Note: the PDK is modified. The flow below ran on IHP SG13G2 with a modified .lib file, in which the cells' delays, pin capacitances and power were randomly rescaled. The results are therefore not those of the original IHP SG13G2. The other PDK files (.lef, .gds, wire RC) are unchanged.

<file path="src/rtl/fp_reduce_minmax.sv">
// fp_reduce_minmax: streaming IEEE-754 arg-max/arg-min reduction with signed-zero and NaN handling
module fp_reduce_minmax #(
  parameter int DATA_WIDTH = 32,
  parameter int EXPO_WIDTH = 8,
  parameter int MANT_WIDTH = 23,
  parameter int IDX_WIDTH  = 16
) (
  input  logic                  clk,
  input  logic                  rst,
  input  logic                  mode_i,
  input  logic                  in_valid_i,
  output logic                  in_ready_o,
  input  logic [DATA_WIDTH-1:0] in_data_i,
  input  logic                  in_last_i,
  output logic                  out_valid_o,
  input  logic                  out_ready_i,
  output logic [DATA_WIDTH-1:0] out_data_o,
  output logic [IDX_WIDTH-1:0]  out_index_o,
  output logic [IDX_WIDTH-1:0]  out_count_o,
  output logic                  out_nan_o
);
  typedef enum logic [1:0] {FIRST, ACCUM, HOLD} state_t;
  localparam logic [DATA_WIDTH-1:0] QNAN = {1'b0, {EXPO_WIDTH{1'b1}}, 1'b1, {(MANT_WIDTH-1){1'b0}}};
  state_t state, state_n;
  logic [DATA_WIDTH-1:0] acc, e_val;
  logic [DATA_WIDTH-2:0] e_mag, a_mag;
  logic [IDX_WIDTH-1:0] idx, cnt;
  logic mode_q, nan_q, in_fire, e_s, a_s, e_nan, a_nan, gt, lt, take;
  assign in_ready_o  = state != HOLD;
  assign out_valid_o = state == HOLD;
  assign out_data_o  = acc;
  assign out_index_o = idx;
  assign out_count_o = cnt;
  assign out_nan_o   = nan_q;
  assign in_fire     = in_valid_i & in_ready_o;
  assign {e_s, e_mag} = in_data_i;
  assign {a_s, a_mag} = acc;
  assign e_nan = (&in_data_i[DATA_WIDTH-2:MANT_WIDTH]) & (|in_data_i[MANT_WIDTH-1:0]);
  assign a_nan = (&acc[DATA_WIDTH-2:MANT_WIDTH]) & (|acc[MANT_WIDTH-1:0]);
  // NaNs are stored canonicalised so an all-NaN vector yields the quiet NaN directly
  assign e_val = e_nan ? QNAN : in_data_i;
  always_comb begin
    gt = (e_s != a_s) ? !e_s : (e_s ? e_mag < a_mag : e_mag > a_mag);
    lt = (e_s != a_s) ? e_s : (e_s ? e_mag > a_mag : e_mag < a_mag);
    take = !e_nan & (a_nan | (mode_q ? lt : gt));
  end
  always_comb begin
    state_n = state;
    if (state == HOLD) state_n = out_ready_i ? FIRST : HOLD;
    else if (in_fire) state_n = in_last_i ? HOLD : ACCUM;
  end
  always_ff @(posedge clk) begin
    if (rst) begin
      state  <= FIRST;
      acc    <= '0;
      idx    <= '0;
      cnt    <= '0;
      mode_q <= 1'b0;
      nan_q  <= 1'b0;
    end else begin
      state <= state_n;
      if (in_fire && state == FIRST) begin
        acc    <= e_val;
        idx    <= '0;
        cnt    <= IDX_WIDTH'(1);
        mode_q <= mode_i;
        nan_q  <= e_nan;
      end else if (in_fire) begin
        cnt   <= cnt + 1'b1;
        nan_q <= nan_q | e_nan;
        if (take) begin
          acc <= e_val;
          idx <= cnt;
        end
      end
    end
  end
endmodule

</file>
<file path="config.mk">
export PLATFORM = ihp-sg13g2
export DESIGN_NAME = fp_reduce_minmax
export DESIGN_NICKNAME = d
export VERILOG_FILES = /design/src/rtl/fp_reduce_minmax.sv
export SDC_FILE = /design/constraint.sdc
export NUM_CORES = 1
export LEC_CHECK = 0
export BUFFER_PORTS_ARGS = -buffer_cell sg13g2_buf_2
export CORE_UTILIZATION = 30
export DETAILED_ROUTE_END_ITERATION = 8
export LIB_FILES = /design/modified/sg13g2_stdcell_typ_1p20V_25C.lib
export SLEW_MARGIN = 15
export SYNTH_ARGS = -nofsm -noshare
export SYNTH_HDL_FRONTEND = slang
export SYNTH_SLANG_ARGS = --single-unit
export TNS_END_PERCENT = 100
</file>
<file path="constraint.sdc">
create_clock -name clk -period 1.2 [get_ports clk]
set_clock_uncertainty 0.1 [all_clocks]
set_input_delay 0.18 -clock clk [delete_from_list [all_inputs] [get_ports clk]]
set_output_delay 0.18 -clock clk [all_outputs]
set_load 0.005 [all_outputs]
</file>
<file path="ihp-sg13g2_excerpts/config.mk">
# From ihp-sg13g2/config.mk (excerpt)
# A value set with ?= is a default, which the design's own settings replace.
export DONT_USE_CELLS += \
sg13g2_lgcp_1 \
sg13g2_sighold \
sg13g2_slgcp_1 \
sg13g2_dfrbp_2
export CORE_MARGIN ?= 17.5
export PLACE_DENSITY ?= 0.65
export MIN_ROUTING_LAYER    ?= Metal2
export MAX_ROUTING_LAYER    ?= Metal5
</file>
<file path="ihp-sg13g2_excerpts/tech.lef">
# From ihp-sg13g2/lef/sg13g2_tech.lef (excerpt)
LAYER Metal1
  TYPE ROUTING ;
  DIRECTION HORIZONTAL ;
  PITCH 0.42 ;
  WIDTH 0.16 ;
END Metal1
LAYER Metal2
  TYPE ROUTING ;
  DIRECTION VERTICAL ;
  PITCH 0.48 ;
  WIDTH 0.20 ;
END Metal2
LAYER Metal3
  TYPE ROUTING ;
  DIRECTION HORIZONTAL ;
  PITCH 0.42 ;
  WIDTH 0.20 ;
END Metal3
LAYER Metal4
  TYPE ROUTING ;
  DIRECTION VERTICAL ;
  PITCH 0.48 ;
  WIDTH 0.20 ;
END Metal4
LAYER Metal5
  TYPE ROUTING ;
  DIRECTION HORIZONTAL ;
  PITCH 0.42 ;
  WIDTH 0.20 ;
END Metal5
# From ihp-sg13g2/lef/sg13g2_stdcell.lef (excerpt)
SITE CoreSite
  CLASS CORE ;
  SIZE 0.48 BY 3.78 ;
END CoreSite
</file>
<file path="ihp-sg13g2_excerpts/setRC.tcl">
# From ihp-sg13g2/setRC.tcl (excerpt)
# kohm/um and pF/um, for estimates until the routed wires are extracted.
set_layer_rc -layer Metal2 -resistance 2.53519E-03 -capacitance 1.69121E-04
set_layer_rc -layer Metal3 -resistance 1.54329E-03 -capacitance 1.82832E-04
set_layer_rc -layer Metal4 -resistance 6.31424E-04 -capacitance 1.66454E-04
set_layer_rc -layer Metal5 -resistance 6.84051E-04 -capacitance 8.57431E-05
set_wire_rc -signal -resistance 2.07259E-03 -capacitance 1.73072E-04
set_wire_rc -clock -resistance 2.48603E-03 -capacitance 1.44812E-04
</file>
<file path="ihp-sg13g2_excerpts/modified/cells.lib">
/* Modified .lib (not the original IHP SG13G2 values) */
/* An excerpt, not the whole library; the values are the modified ones that the flow read. It holds,
   for a selection of cell families, the type with the most total area after synthesis of run 1. It
   also covers part of the worst setup path after layout of run 1. Delay tables are given for some
   arcs of that path, cut to the rows and columns near its slews and loads. Where several tables fit
   an arc's edges, the slowest sets its delay; tables that set no delay on this path are left out.
   The other tables are samples, cut to their first index points. Other cells, attributes and tables
   are omitted. */
/* /design/modified/sg13g2_stdcell_typ_1p20V_25C.lib (modified) */
library (sg13g2_stdcell_typ_1p20V_25C) {
  delay_model : table_lookup;
  capacitive_load_unit (1,pf);
  leakage_power_unit : "1pW";
  time_unit : "1ns";
  voltage_unit : "1V";
  nom_voltage : 1.2;
  power_lut_template (POWER_7x7ds1) {
    variable_1 : input_transition_time;
    variable_2 : total_output_net_capacitance;
  }
  lu_table_template (TIMING_DELAY_7x7ds1) {
    variable_1 : input_net_transition;
    variable_2 : total_output_net_capacitance;
  }
  power_lut_template (passive_POWER_7x1ds1) {
    variable_1 : input_transition_time;
  }
  cell (sg13g2_a21oi_1) {
    area : 9.072;
    cell_leakage_power : 246.126;
    pin (Y) {
      direction : "output";
      function : "!((A1*A2)+B1)";
      internal_power () {
        related_pin : "B1";
        rise_power (POWER_7x7ds1) {
          index_1 ("0.0186, 0.0966, 0.174");
          index_2 ("0.001, 0.0234, 0.039");
          values ( \
            "0.00432137, 0.00518357, 0.00510404", \
            "0.00420683, 0.00470402, 0.00479657", \
            "0.00450357, 0.00455651, 0.00467117" \
          );
        }
      }
    }
    pin (A1) {
      direction : "input";
      capacitance : 0.00250155;
      rise_capacitance : 0.00247831;
      fall_capacitance : 0.00252479;
    }
    pin (A2) {
      direction : "input";
      capacitance : 0.00253108;
      rise_capacitance : 0.00256953;
      fall_capacitance : 0.00249262;
    }
    pin (B1) {
      direction : "input";
      capacitance : 0.00238898;
      rise_capacitance : 0.0024475;
      fall_capacitance : 0.00233047;
    }
  }
  cell (sg13g2_a221oi_1) {
    area : 14.5152;
    pin (Y) {
      direction : "output";
      function : "!((A1*A2)+(B1*B2)+C1)";
      timing () {
        related_pin : "B1";
        timing_sense : negative_unate;
        timing_type : combinational;
        when : "(A1 * !A2 * B2 * !C1)";
        cell_fall (TIMING_DELAY_7x7ds1) {
          index_1 ("0.0186, 0.0966, 0.174");
          index_2 ("0.001, 0.0234, 0.039");
          values ( \
            "0.0283332, 0.0871367, 0.127086", \
            "0.0478858, 0.113378, 0.153601", \
            "0.0603321, 0.136536, 0.178841" \
          );
        }
      }
    }
    pin (A1) {
      direction : "input";
      capacitance : 0.00246224;
      rise_capacitance : 0.00244124;
      fall_capacitance : 0.00248324;
    }
    pin (A2) {
      direction : "input";
      capacitance : 0.00249205;
      rise_capacitance : 0.00253213;
      fall_capacitance : 0.00245198;
    }
    pin (B1) {
      direction : "input";
      capacitance : 0.00242736;
      rise_capacitance : 0.00242045;
      fall_capacitance : 0.00243427;
    }
    pin (B2) {
      direction : "input";
      capacitance : 0.00250709;
      rise_capacitance : 0.00256076;
      fall_capacitance : 0.00245343;
    }
    pin (C1) {
      direction : "input";
      capacitance : 0.0023704;
      rise_capacitance : 0.0024347;
      fall_capacitance : 0.0023061;
    }
  }
  cell (sg13g2_and2_1) {
    area : 9.072;
    cell_leakage_power : 279.348;
    pin (X) {
      direction : "output";
      function : "(A*B)";
    }
    pin (A) {
      direction : "input";
      capacitance : 0.00223745;
      rise_capacitance : 0.00223905;
      fall_capacitance : 0.00223585;
    }
    pin (B) {
      direction : "input";
      capacitance : 0.00223179;
      rise_capacitance : 0.00227876;
      fall_capacitance : 0.00218481;
    }
  }
  cell (sg13g2_and4_1) {
    area : 14.5152;
    pin (X) {
      direction : "output";
      function : "(A*B*C*D)";
      timing () {
        related_pin : "A";
        timing_sense : positive_unate;
        timing_type : combinational;
        cell_rise (TIMING_DELAY_7x7ds1) {
          index_1 ("0.0186, 0.0966");
          index_2 ("0.001, 0.0234");
          values ( \
            "0.0819238, 0.141588", \
            "0.103579, 0.163737" \
          );
        }
      }
    }
    pin (A) {
      direction : "input";
      capacitance : 0.0020854;
      rise_capacitance : 0.00207363;
      fall_capacitance : 0.00209716;
    }
    pin (B) {
      direction : "input";
      capacitance : 0.0021963;
      rise_capacitance : 0.00222663;
      fall_capacitance : 0.00216595;
    }
    pin (C) {
      direction : "input";
      capacitance : 0.00219225;
      rise_capacitance : 0.00223077;
      fall_capacitance : 0.00215372;
    }
    pin (D) {
      direction : "input";
      capacitance : 0.00219925;
      rise_capacitance : 0.00224609;
      fall_capacitance : 0.00215241;
    }
  }
  cell (sg13g2_buf_4) {
    area : 14.5152;
    pin (X) {
      direction : "output";
      function : "A";
      timing () {
        related_pin : "A";
        timing_sense : positive_unate;
        timing_type : combinational;
        cell_rise (TIMING_DELAY_7x7ds1) {
          index_1 ("0.0186, 0.0966");
          index_2 ("0.001, 0.0936");
          values ( \
            "0.0460608, 0.0952068", \
            "0.0731653, 0.12308" \
          );
        }
      }
    }
    pin (A) {
      direction : "input";
      capacitance : 0.00340598;
      rise_capacitance : 0.00355046;
      fall_capacitance : 0.0032615;
    }
  }
  cell (sg13g2_buf_8) {
    area : 23.5872;
    cell_leakage_power : 1516.99;
    pin (X) {
      direction : "output";
      function : "A";
    }
    pin (A) {
      direction : "input";
      capacitance : 0.00788052;
      rise_capacitance : 0.00801214;
      fall_capacitance : 0.0077489;
    }
  }
  cell (sg13g2_dfrbpq_1) {
    area : 48.9888;
    cell_leakage_power : 724.933;
    pin (Q) {
      direction : "output";
      function : "IQ";
    }
    pin (CLK) {
      direction : "input";
      capacitance : 0.00224344;
      rise_capacitance : 0.00240517;
      fall_capacitance : 0.00205475;
      internal_power () {
        rise_power (passive_POWER_7x1ds1) {
          index_1 ("0.0186, 0.0966");
          values ( \
            "0.0199947, 0.0192955" \
          );
        }
      }
    }
    pin (D) {
      direction : "input";
      capacitance : 0.00114989;
      rise_capacitance : 0.00114172;
      fall_capacitance : 0.00115807;
    }
    pin (RESET_B) {
      direction : "input";
      capacitance : 0.00412019;
      rise_capacitance : 0.00412824;
      fall_capacitance : 0.00411349;
    }
    ff (IQ,IQN) {
      clear : "RESET_B'";
      clocked_on : "CLK";
      next_state : "D";
    }
  }
  cell (sg13g2_dfrbpq_2) {
    area : 50.8032;
    pin (Q) {
      direction : "output";
      function : "IQ";
      timing () {
        related_pin : "CLK";
        timing_sense : non_unate;
        timing_type : rising_edge;
        cell_fall (TIMING_DELAY_7x7ds1) {
          index_1 ("0.0186, 0.0966, 0.174");
          index_2 ("0.001, 0.0468");
          values ( \
            "0.158456, 0.217711", \
            "0.194154, 0.25334", \
            "0.218204, 0.277385" \
          );
        }
      }
    }
    pin (CLK) {
      direction : "input";
      capacitance : 0.00225104;
      rise_capacitance : 0.00241305;
      fall_capacitance : 0.00206203;
    }
    pin (D) {
      direction : "input";
      capacitance : 0.00115286;
      rise_capacitance : 0.0011448;
      fall_capacitance : 0.00116092;
    }
    pin (RESET_B) {
      direction : "input";
      capacitance : 0.00415588;
      rise_capacitance : 0.00416427;
      fall_capacitance : 0.00414889;
    }
    ff (IQ,IQN) {
      clear : "RESET_B'";
      clocked_on : "CLK";
      next_state : "D";
    }
  }
  cell (sg13g2_inv_1) {
    area : 5.4432;
    cell_leakage_power : 95.1348;
    pin (Y) {
      direction : "output";
      function : "!(A)";
      timing () {
        related_pin : "A";
        timing_sense : negative_unate;
        timing_type : combinational;
        cell_rise (TIMING_DELAY_7x7ds1) {
          index_1 ("0.0186, 0.0966");
          index_2 ("0.001, 0.0234");
          values ( \
            "0.0180969, 0.0747093", \
            "0.0350534, 0.112094" \
          );
        }
      }
    }
    pin (A) {
      direction : "input";
      capacitance : 0.00232263;
      rise_capacitance : 0.00236455;
      fall_capacitance : 0.00228073;
    }
  }
  cell (sg13g2_mux2_1) {
    area : 18.144;
    cell_leakage_power : 443.41;
    pin (X) {
      direction : "output";
      function : "(!S*A0)+(S*A1)";
      timing () {
        related_pin : "A0";
        timing_sense : positive_unate;
        timing_type : combinational;
        cell_rise (TIMING_DELAY_7x7ds1) {
          index_1 ("0.0186, 0.0966, 0.174");
          index_2 ("0.001, 0.0234");
          values ( \
            "0.0513233, 0.0972002", \
            "0.0743939, 0.120487", \
            "0.0900933, 0.136767" \
          );
        }
      }
    }
    pin (A0) {
      direction : "input";
      capacitance : 0.00241908;
      rise_capacitance : 0.00245602;
      fall_capacitance : 0.00238213;
    }
    pin (A1) {
      direction : "input";
      capacitance : 0.00250961;
      rise_capacitance : 0.0025464;
      fall_capacitance : 0.00247282;
    }
    pin (S) {
      direction : "input";
      capacitance : 0.00439377;
      rise_capacitance : 0.00443403;
      fall_capacitance : 0.00435351;
    }
  }
  cell (sg13g2_nand3_1) {
    area : 9.072;
    cell_leakage_power : 135.136;
    pin (Y) {
      direction : "output";
      function : "!(A*B*C)";
      timing () {
        related_pin : "A";
        timing_sense : negative_unate;
        timing_type : combinational;
        cell_rise (TIMING_DELAY_7x7ds1) {
          index_1 ("0.0186, 0.0966");
          index_2 ("0.001, 0.0234");
          values ( \
            "0.0202387, 0.0706159", \
            "0.0389424, 0.104571" \
          );
        }
      }
    }
    pin (A) {
      direction : "input";
      capacitance : 0.00299496;
      rise_capacitance : 0.00303237;
      fall_capacitance : 0.00295755;
    }
    pin (B) {
      direction : "input";
      capacitance : 0.00312987;
      rise_capacitance : 0.00323951;
      fall_capacitance : 0.00302023;
    }
    pin (C) {
      direction : "input";
      capacitance : 0.00309834;
      rise_capacitance : 0.00322426;
      fall_capacitance : 0.00297241;
    }
  }
  cell (sg13g2_nor2b_1) {
    area : 9.072;
    cell_leakage_power : 355.604;
    pin (Y) {
      direction : "output";
      function : "!(A+!B_N)";
      timing () {
        related_pin : "A";
        timing_sense : negative_unate;
        timing_type : combinational;
        cell_rise (TIMING_DELAY_7x7ds1) {
          index_1 ("0.0186, 0.0966, 0.174");
          index_2 ("0.001, 0.0234, 0.039");
          values ( \
            "0.0247254, 0.117662, 0.180779", \
            "0.0407779, 0.142352, 0.20555", \
            "0.0494314, 0.165761, 0.229956" \
          );
        }
      }
    }
    pin (A) {
      direction : "input";
      capacitance : 0.00236802;
      rise_capacitance : 0.00242788;
      fall_capacitance : 0.00230816;
    }
    pin (B_N) {
      direction : "input";
      capacitance : 0.0018354;
      rise_capacitance : 0.00185987;
      fall_capacitance : 0.00181095;
    }
  }
  cell (sg13g2_o21ai_1) {
    area : 9.072;
    cell_leakage_power : 322.932;
    pin (Y) {
      direction : "output";
      function : "!((A1+A2)*B1)";
      timing () {
        related_pin : "A1";
        timing_sense : negative_unate;
        timing_type : combinational;
        cell_rise (TIMING_DELAY_7x7ds1) {
          index_1 ("0.0186, 0.0966");
          index_2 ("0.001, 0.0234");
          values ( \
            "0.0521364, 0.174429", \
            "0.0743717, 0.199705" \
          );
        }
      }
      internal_power () {
        related_pin : "B1";
        rise_power (POWER_7x7ds1) {
          index_1 ("0.0186, 0.0966, 0.174");
          index_2 ("0.001, 0.0234");
          values ( \
            "0.00214041, 0.00278949", \
            "0.00194658, 0.00249118", \
            "0.00213398, 0.00230836" \
          );
        }
      }
    }
    pin (A1) {
      direction : "input";
      capacitance : 0.00266352;
      rise_capacitance : 0.0027367;
      fall_capacitance : 0.00259035;
    }
    pin (A2) {
      direction : "input";
      capacitance : 0.00263907;
      rise_capacitance : 0.00278676;
      fall_capacitance : 0.00249139;
    }
    pin (B1) {
      direction : "input";
      capacitance : 0.00253561;
      rise_capacitance : 0.0026067;
      fall_capacitance : 0.00246452;
    }
  }
  cell (sg13g2_or2_1) {
    area : 9.072;
    cell_leakage_power : 303.323;
    pin (X) {
      direction : "output";
      function : "(A+B)";
      timing () {
        related_pin : "B";
        timing_sense : positive_unate;
        timing_type : combinational;
        cell_fall (TIMING_DELAY_7x7ds1) {
          index_1 ("0.0186, 0.0966, 0.174");
          index_2 ("0.001, 0.0234");
          values ( \
            "0.0533301, 0.0934929", \
            "0.0731457, 0.113845", \
            "0.0871999, 0.128838" \
          );
        }
      }
    }
    pin (A) {
      direction : "input";
      capacitance : 0.00251812;
      rise_capacitance : 0.00250849;
      fall_capacitance : 0.00252775;
    }
    pin (B) {
      direction : "input";
      capacitance : 0.00234306;
      rise_capacitance : 0.00239594;
      fall_capacitance : 0.00229018;
    }
  }
  cell (sg13g2_tiehi) {
    area : 7.2576;
    cell_leakage_power : 90.5831;
    pin (L_HI) {
      direction : "output";
      function : "1";
    }
  }
  cell (sg13g2_xnor2_1) {
    area : 14.5152;
    cell_leakage_power : 471.336;
    pin (Y) {
      direction : "output";
      function : "!(A^B)";
      timing () {
        related_pin : "A";
        timing_sense : non_unate;
        timing_type : combinational;
        cell_rise (TIMING_DELAY_7x7ds1) {
          index_1 ("0.0186, 0.0966, 0.174");
          index_2 ("0.001, 0.0234");
          values ( \
            "0.0359014, 0.123034", \
            "0.0540789, 0.144265", \
            "0.0653712, 0.162602" \
          );
        }
      }
    }
    pin (A) {
      direction : "input";
      capacitance : 0.00483474;
      rise_capacitance : 0.00486328;
      fall_capacitance : 0.0048062;
    }
    pin (B) {
      direction : "input";
      capacitance : 0.00437595;
      rise_capacitance : 0.00439426;
      fall_capacitance : 0.00435763;
    }
  }
}
</file>
Results with the modified .lib:
# Cells and area after synthesis of run 1, for the excerpt's cell types
# synth_cell_usage
cell	n	area_um2
dfrbpq_1	68	3331.2
o21ai_1	43	390.1
a21oi_1	40	362.9
and2_1	38	344.7
nand3_1	38	344.7
mux2_1	18	326.6
xnor2_1	21	304.8
nor2b_1	30	272.2
buf_8	8	188.7
inv_1	27	147.0
a221oi_1	8	116.1
and4_1	5	72.6
buf_4	4	58.1
or2_1	5	45.4
tiehi	1	7.3
types not in the excerpt (18)	161	1525.7
total	515	7838.0

# Slew, load and delay along the final worst setup path of run 1
# Loads are pin plus wire capacitance. Wire resistance can move a delay away from a plain table lookup.
# layout_path_start
path_type	reg2reg
launch_clk_at_ns	0.1749
# layout_path_arcs
cell	pins	edges	wire_delay_in_ns	input_slew_ns	fanout	load_cap_pF	arc_delay_ns	out_arrival_ns
dfrbpq_2	CLK -> Q	rise -> fall	0.0000	0.0158	3	0.0107	0.1697	0.3446
or2_1	B -> X	fall -> fall	0.0001	0.0285	1	0.0035	0.0604	0.4050
a221oi_1	B2 -> Y	fall -> rise	0.0000	0.0180	2	0.0069	0.0991	0.5041
and4_1	A -> X	rise -> rise	0.0001	0.0935	2	0.0087	0.1233	0.6275
a221oi_1	B1 -> Y	rise -> fall	0.0001	0.0424	1	0.0059	0.0477	0.6753
o21ai_1	A1 -> Y	fall -> rise	0.0001	0.0516	2	0.0118	0.1212	0.7965
a221oi_1	B1 -> Y	rise -> fall	0.0002	0.1206	3	0.0114	0.0835	0.8802
nand3_1	A -> Y	fall -> rise	0.0001	0.0689	1	0.0045	0.0417	0.9221
buf_4	A -> X	rise -> rise	0.0000	0.0324	6	0.0593	0.0812	1.0034
buf_8	A -> X	rise -> rise	0.0013	0.0479	8	0.0481	0.0573	1.0619
nand3_1	B -> Y	rise -> fall	0.0004	0.0240	1	0.0095	0.0842	1.1465
a21oi_1	A1 -> Y	fall -> rise	0.0002	0.0802	1	0.0044	0.0545	1.2012
# layout_path_end
t_arrival_ns	1.2012
required_ns	1.1586
setup_slack_ns	-0.0426

Results with the modified .lib:
==> results of run 1 <==
[registers in the layout (all words and copies together) (netlist names)]
signal / count
out_count_o: 16
state: 2
out_index_o: 16
out_nan_o: 1
out_data_o: 32
mode_q: 1
[routing by layer]
metal   vias up  routed length [um]
Metal5        -                   0
Metal4        0                 640
Metal3      109                8780
Metal2     1972               10600
Metal1     2436                   -
[worst max path at each step]
| stage | slack, ps | startpoint | depth (start not counted) | to |
|---|---|---|---|---|
| 2_1_floorplan | -50 | state[0] | 12 | out_count_o[15] |
| 3_3_place_gp | -140 | in_data_i[9] | 12 | out_index_o[6] |
| 3_5_place_dp | -140 | in_data_i[9] | 12 | out_index_o[10] |
| 4_1_cts | -30 | out_data_o[24] | 12 | out_data_o[20] |
| 5_1_grt | -120 | out_data_o[9] | 11 | out_data_o[15] |
| 6_report | -40 | out_data_o[9] | 11 | out_data_o[3] |
[cell usage after synthesis, drive strengths merged (2+ instances only)]
master  count  area, um2
and2       38        345
a21oi      40        363
nor2b      30        272
nand3      38        345
a21o        4       50.8
xnor2      21        305
and4        5       72.6
dfrbpq     68       3330
mux2       18        327
or3         2       25.4
nand2b     23        214
nand2      16        116
nor4       14        163
buf        35        417
nor2       33        247
or2         5       45.4
and3        2       25.4
nand4      16        174
inv        27        147
a221oi      8        116
a22oi       5       54.2
o21ai      43        390
nor3        9       81.6
xor2       13        189
[what timing repair did]
action                     in CTS  in global routing
gates resized for setup        33                 16
setup endpoints to repair      49                 51
pin swaps                      67                 30
setup buffers                   9                  5
[cell families (layout without fill, tap and decap cells)]
logic type             Yosys count  after routing  synth area share, %
AO/OA/AOI/OAI                  100            100                 12.4
XOR/XNOR                        34             34                 6.30
buffers and inverters           62            333                 7.20
flip-flops                      68             68                 42.5
multiplexers                    18             18                 4.17
other                            1             68               0.0926
AND/OR/NAND/NOR                232            232                 27.3
[report_power, final]
part / total (mW) / switching [mW] / internal (mW)
Combinational: 1.07 / 0.434 / 0.635
Sequential: 5.84 / 0.0377 / 5.80
Clock: 3.42 / 0.787 / 2.63
Total: 10.3 / 1.26 / 9.07
[layout make-up]
class	count	area share, %
clock buffers	29	7.50
multi-input cells	384	35.4
clock inverters	2	0.0955
repair buffers	275	21.9
inverters	27	1.29
tie cells	68	4.33
flip-flops and latches	68	29.5
[worst max-delay path: stages, from the launching register on]
cell and delay [ps]:
dfrbpq_2 170, or2_1 60, a221oi_1 100, and4_1 120, a221oi_1 50, o21ai_1 120
a221oi_1 80, nand3_1 40, buf_4 80, buf_8 60, nand3_1 80, a21oi_1 50
[stage by stage]
step	area, um2	hold WS, ps	std cells	TNS, ps
detailed placement	10200	143	810	-4880
floorplan	8340	134	582	-64.6
global route	11400	5.10	853	-4890
global placement	10200	139	810	-4950
CTS	11300	12.8	848	-661
finish	11400	21.6	853	-1140
==> metrics.md, run 1 <==
| Metric | Value |
|---|---|
| CTS sink cnt | 68 |
| Ys flop type | dfrbpq_1 |
| Final period utilization | 104% |
| Cell leakage power | 1550 nW |
| Detail Route Antenna Nets | 0 |
| Multi-input gate area | 4030 um2 |
| Wirelength, routed | 20.0 mm |
| Dpl ws | -141 ps |
| DR WL/cell | 23.4 um |
| Initial antenna violation count | 0 |
| Worst skew pair latency | 180 ps |
| FILL cells | 1610 |
| Number of port buffers | 104 |
| CTS tree | built |
| Hold EP | state[0] |
| Reg2reg setup slack | -40 ps |
| Layout cell share with drive strength beyond 1 | 24.3% |
| Unique cell type count in the Yosys netlist | 33 |
| Worst reg-to-reg path cell count | 11 |
| PnR Total Power | 10.3 mW |
| Row Count | 42 |
| Die W | 197 um |
| Routing usage on Metal4 | 0.206% |
| CP endpoint kind | flip-flop |
| First-pass GRT wire length | 30.8 mm |
| Number of I/O pins | 105 |
| Sequential area share after synthesis | 42.5% |
| Mapped Avg Cell Area | 15.2 um2 |
| Crit path DAT | 1200 ps |
| Max-fanout violation count | 1 |
| Cell Area, Synth | 7840 um2 |
| Max-capacitance violation count | 0 |
| Reg2reg end | out_data_o[3] |
| Die Span Y | 197 um |
| Cells after Synth | 515 |
| Setup Viol. Count Final | 47 |
| Hold crit path type | in -> reg |
| Layer with the highest usage | Metal2 |
| Residual DRC | 0 |
| CTS max path bufs | 2 |
| Power Density | 907 nW/um2 |
| GRT Resource Usage Total | 7.03% |
| Critical path required time | 1160 ps |
| CTS H-tree lvls | 4 |
| Worst-margin pin slew | 239 ps |
| Final WS setup | -42.5 ps |
| Layout Utilization | 44.5% |
| Initial DRC Count | 261 |
| Status | finished with violations |
| Layout Nets | 879 |
| Well Taps | 0 |
| DP Wirelength | 15.9 mm |
| Area Growth Syn to Fin | 45.4% |
| Commonest cells after routing, fill and taps aside | buf_2, buf_1, tiehi, dfrbpq_1, o21ai_1 |
| Drt first pass iters | 4 |
| Hold-fix buffers, CTS | 0 |
| Num CTS Buffers | 17 |
| FF/Latch Area | 3360 um2 |
| Synth warn | 1 |
| Clock period minus final worst setup slack | 1240 ps |
| Starting Density | 30.6% |
| Fmax | 805 MHz |
| Core Area | 25600 um2 |
| Setup CP Type | reg -> reg |
| CTS clk-pin slew, worst paths | 20 ps |
| Max-slew violation count | 0 |
| Worst Hold Launch | in_last_i |
| Min-Delay Path Depth | 2 |
| Metal2 usage | 17.6% |
| Final Wtd Congestion | 0.507 |
| CP startpoint kind | flip-flop |
| Congestion Overflow GR | 0 |
| Max VDD drop | 7.50 mV |
| Root Driver | buf_8 |
| Routed vias | 4517 |
| Violated checks | fanout limit, setup timing |
| Rel. slew slack | 90.5% |
| Routed vias/inst | 5.30 |
| Largest net degree at the start of global routing | 17 |
| RSZ-0062 raised after global routing | true |
| Number of diodes | 0 |
| Die area | 38700 um2 |
| Final hold vios | 0 |
| Commonest non-fill, non-tap cell in the layout | buf_2 |
| Metal3 Track Usage GR | 11.1% |
| Number of synthesized register bits | 68 |
| Max Fanout on Critical Path | 8 |
| Vias in the first global route | 4652 |
| Reg-to-reg startpoint | out_data_o[9] |
Power figures use the tool's default switching activity.
==> run 2, diff against run 1 <==
Settings changed: MAX_ROUTING_LAYER from default to Metal4.
Clock period 1.2 ns to 1.4 ns, I/O delays scaled along.
Results with the modified .lib:
==> run 2 against run 1 <==
The flow finishes with violations (fanout limit). Final cell count fell by 12%. Via count fell by 9.7%. Flip-flop and latch count did not move. Maximum frequency fell by 5.3%. Combinational power fell by 30%. Setup slack improved by 130 ps. Clock power fell by 19%. Global-route usage rose by 2.2 points. Critical path depth rose by 1. Non-clock buffer count fell by 99. Total power fell by 18%. Largest cell class unchanged. Largest power group unchanged.
==> metrics.md, run 2 (synthesis gave the netlist of run 1 again) <==
| Metric | Value |
|---|---|
| Status | finished with violations (unchanged) |
| Violated checks | fanout limit (was fanout limit, setup timing) |
| Layout cell share with drive strength beyond 1 | 19.5% (was 24.3%) |
| Final period utilization | 93.7% (was 104%) |
| Num CTS Buffers | 17 (unchanged) |
| Vias in the first global route | 4360 (was 4652) |
| CP startpoint | out_data_o[3] (was out_data_o[9]) |
| Drt first pass iters | 4 (unchanged) |
| Congestion Overflow GR | 0 (unchanged) |
| Most used cell, CP | a221oi_1 (unchanged) |
| Row Count | 42 (unchanged) |
| Routed vias/inst | 5.43 (was 5.30) |
| Final non-filler cell total | 752 (was 853) |
| Clock period minus final worst setup slack | 1310 ps (was 1240 ps) |
| Residual DRC | 0 (unchanged) |
| Routed vias | 4081 (was 4517) |
| Commonest cells after routing, fill and taps aside | buf_2, tiehi, dfrbpq_1, buf_1, o21ai_1 (was buf_2, buf_1, tiehi, dfrbpq_1, o21ai_1) |
| Die Span Y | 197 um (unchanged) |
| Number of I/O pins | 105 (unchanged) |
| CTS clk-pin slew, worst paths | 20 ps (about the same) |
| Layout Nets | 780 (was 879) |
| CP startpoint kind | flip-flop (unchanged) |
| DP Wirelength | 15.0 mm (was 15.9 mm) |
| Setup CP Type | reg -> reg (unchanged) |
| Worst-path cell chain | nor2b_1 -> a221oi_1 -> a22oi_1 -> a221oi_1 -> o21ai_1 -> buf_1 -> a221oi_1 -> and3_1 -> buf_8 -> buf_4 -> o21ai_1 -> a21oi_1 (was or2_1 -> a221oi_1 -> and4_1 -> a221oi_1 -> o21ai_1 -> a221oi_1 -> nand3_1 -> buf_4 -> buf_8 -> nand3_1 -> a21oi_1) |
| Hold slack | 49.1 ps (was 21.6 ps) |
| Initial DRC Count | 222 (was 261) |
| Largest net degree at the start of global routing | 17 (unchanged) |
| Max Fanout on Critical Path | 8 (unchanged) |
| First-pass GRT wire length | 29.1 mm (was 30.8 mm) |
| Setup Viol. Count Final | 0 (was 47) |
| Number of port buffers | 104 (unchanged) |
| Worst skew pair latency | 180 ps (about the same) |
| Area Growth Syn to Fin | 31.5% (was 45.4%) |
| Max-fanout violation count | 1 (unchanged) |
| Reg2reg setup slack | 90 ps (was -40 ps) |
| Reg-to-reg startpoint | out_data_o[3] (was out_data_o[9]) |
| CP max stage cell | dfrbpq_1 (was dfrbpq_2) |
| CTS tree | built (unchanged) |
| Detail Route Antenna Nets | 0 (unchanged) |
| Initial antenna violation count | 0 (unchanged) |
| Max-capacitance violation count | 0 (unchanged) |
| RSZ-0062 raised after global routing | false (was true) |
| Die W | 197 um (unchanged) |
| Max VDD drop | 19.5 mV (was 7.50 mV) |
| CTS H-tree lvls | 4 (unchanged) |
| PnR Total Power | 8.52 mW (was 10.3 mW) |
| Number of diodes | 0 (unchanged) |
| GRT Resource Usage Total | 9.27% (was 7.03%) |
| Commonest non-fill, non-tap cell in the layout | buf_2 (unchanged) |
| Wirelength, routed | 18.8 mm (was 20.0 mm) |
| Hold crit path type | in -> reg (unchanged) |
| Die area | 38700 um2 (unchanged) |
| Fmax | 762 MHz (was 805 MHz) |
| Well Taps | 0 (unchanged) |
| Design Area, Final | 10300 um2 (was 11400 um2) |
| Cell leakage power | 1620 nW (was 1550 nW) |
| CTS max path bufs | 2 (unchanged) |
| Dpl ws | 2.62 ps (was -141 ps) |
| DP Area | 9440 um2 (was 10200 um2) |
| DR WL/cell | 25.0 um (was 23.4 um) |
| Power Density | 827 nW/um2 (was 907 nW/um2) |
| Root Driver | buf_8 (unchanged) |
| Worst-margin pin slew | 205 ps (was 239 ps) |
| Crit path DAT | 1280 ps (was 1200 ps) |
| Core Area | 25600 um2 (unchanged) |
| Fin Setup TNS | 0 ps (was -1140 ps) |
| Critical path required time | 1370 ps (was 1160 ps) |
| Rel. slew slack | 91.8% (was 90.5%) |
| CTS sink cnt | 68 (unchanged) |
| Max-slew violation count | 0 (unchanged) |
| CP endpoint kind | flip-flop (unchanged) |
| Hold-fix buffers, CTS | 0 (unchanged) |
| Cell count after placement | 720 (was 810) |
| Final Wtd Congestion | 0.659 (was 0.507) |
| Final hold vios | 0 (unchanged) |
| Layout Utilization | 40.3% (was 44.5%) |
| Worst Hold Launch | rst (was in_last_i) |
| Max FFs per register | 32 (unchanged) |
| Starting Density | 30.6% (unchanged) |
| Max stage delay on crit path | 220 ps (was 170 ps) |
| Final WS setup | 88.1 ps (was -42.5 ps) |
==> run 2: cell types whose count changed in the layout (fill, tap and decap cells not counted), sizes merged <==
cell / change
buf: -111
inv: +10
==> run 2: final cells by class <==
class                      count  area [um2]
fill                        1667       15300
multi-input combinational    384        3950
sequential                    68        3340
timing repair buffer         176        1560
clock buffer                  17         749
tie                           68         494
inverter                      27         147
clock inverter                12        65.3
==> run 2: per-layer routing <==
layer   part of all wire, %  GRT usage [%]  wire length (um)
Metal2                   52           16.2              9790
Metal3                   46           11.0              8690
Metal4                  1.8          0.103               344
Metal5                    0              -                 0
==> run 2: critical path, delay by kind of cell, from the launching register on <==
| family | cells | cell delay, ps |
|---|---|---|
| flops | 1 | 220 |
| compound gates | 7 | 520 |
| simple gates | 2 | 170 |
| buf+inv | 3 | 180 |
==> run 2: worst paths after layout <==
path,endpoint,cells past startpoint
hold reg to reg,out_nan_o,2
hold / removal,out_data_o[16],2
setup reg to reg,out_data_o[15],12
setup / recovery,out_data_o[15],12
==> run 2: report_power, final <==
| part | switching [mW] | internal (mW) |
|---|---|---|
| clock | 0.670 | 2.09 |
| sequential | 0.0446 | 4.96 |
| combinational | 0.327 | 0.422 |
| total | 1.04 | 7.48 |
==> run 2: timing repair <==
| item | in CTS | in global routing |
|---|---|---|
| setup buffers | 0 | 3 |
| endpoints found under the setup margin | 0 | 48 |
| resized for setup | 0 | 10 |
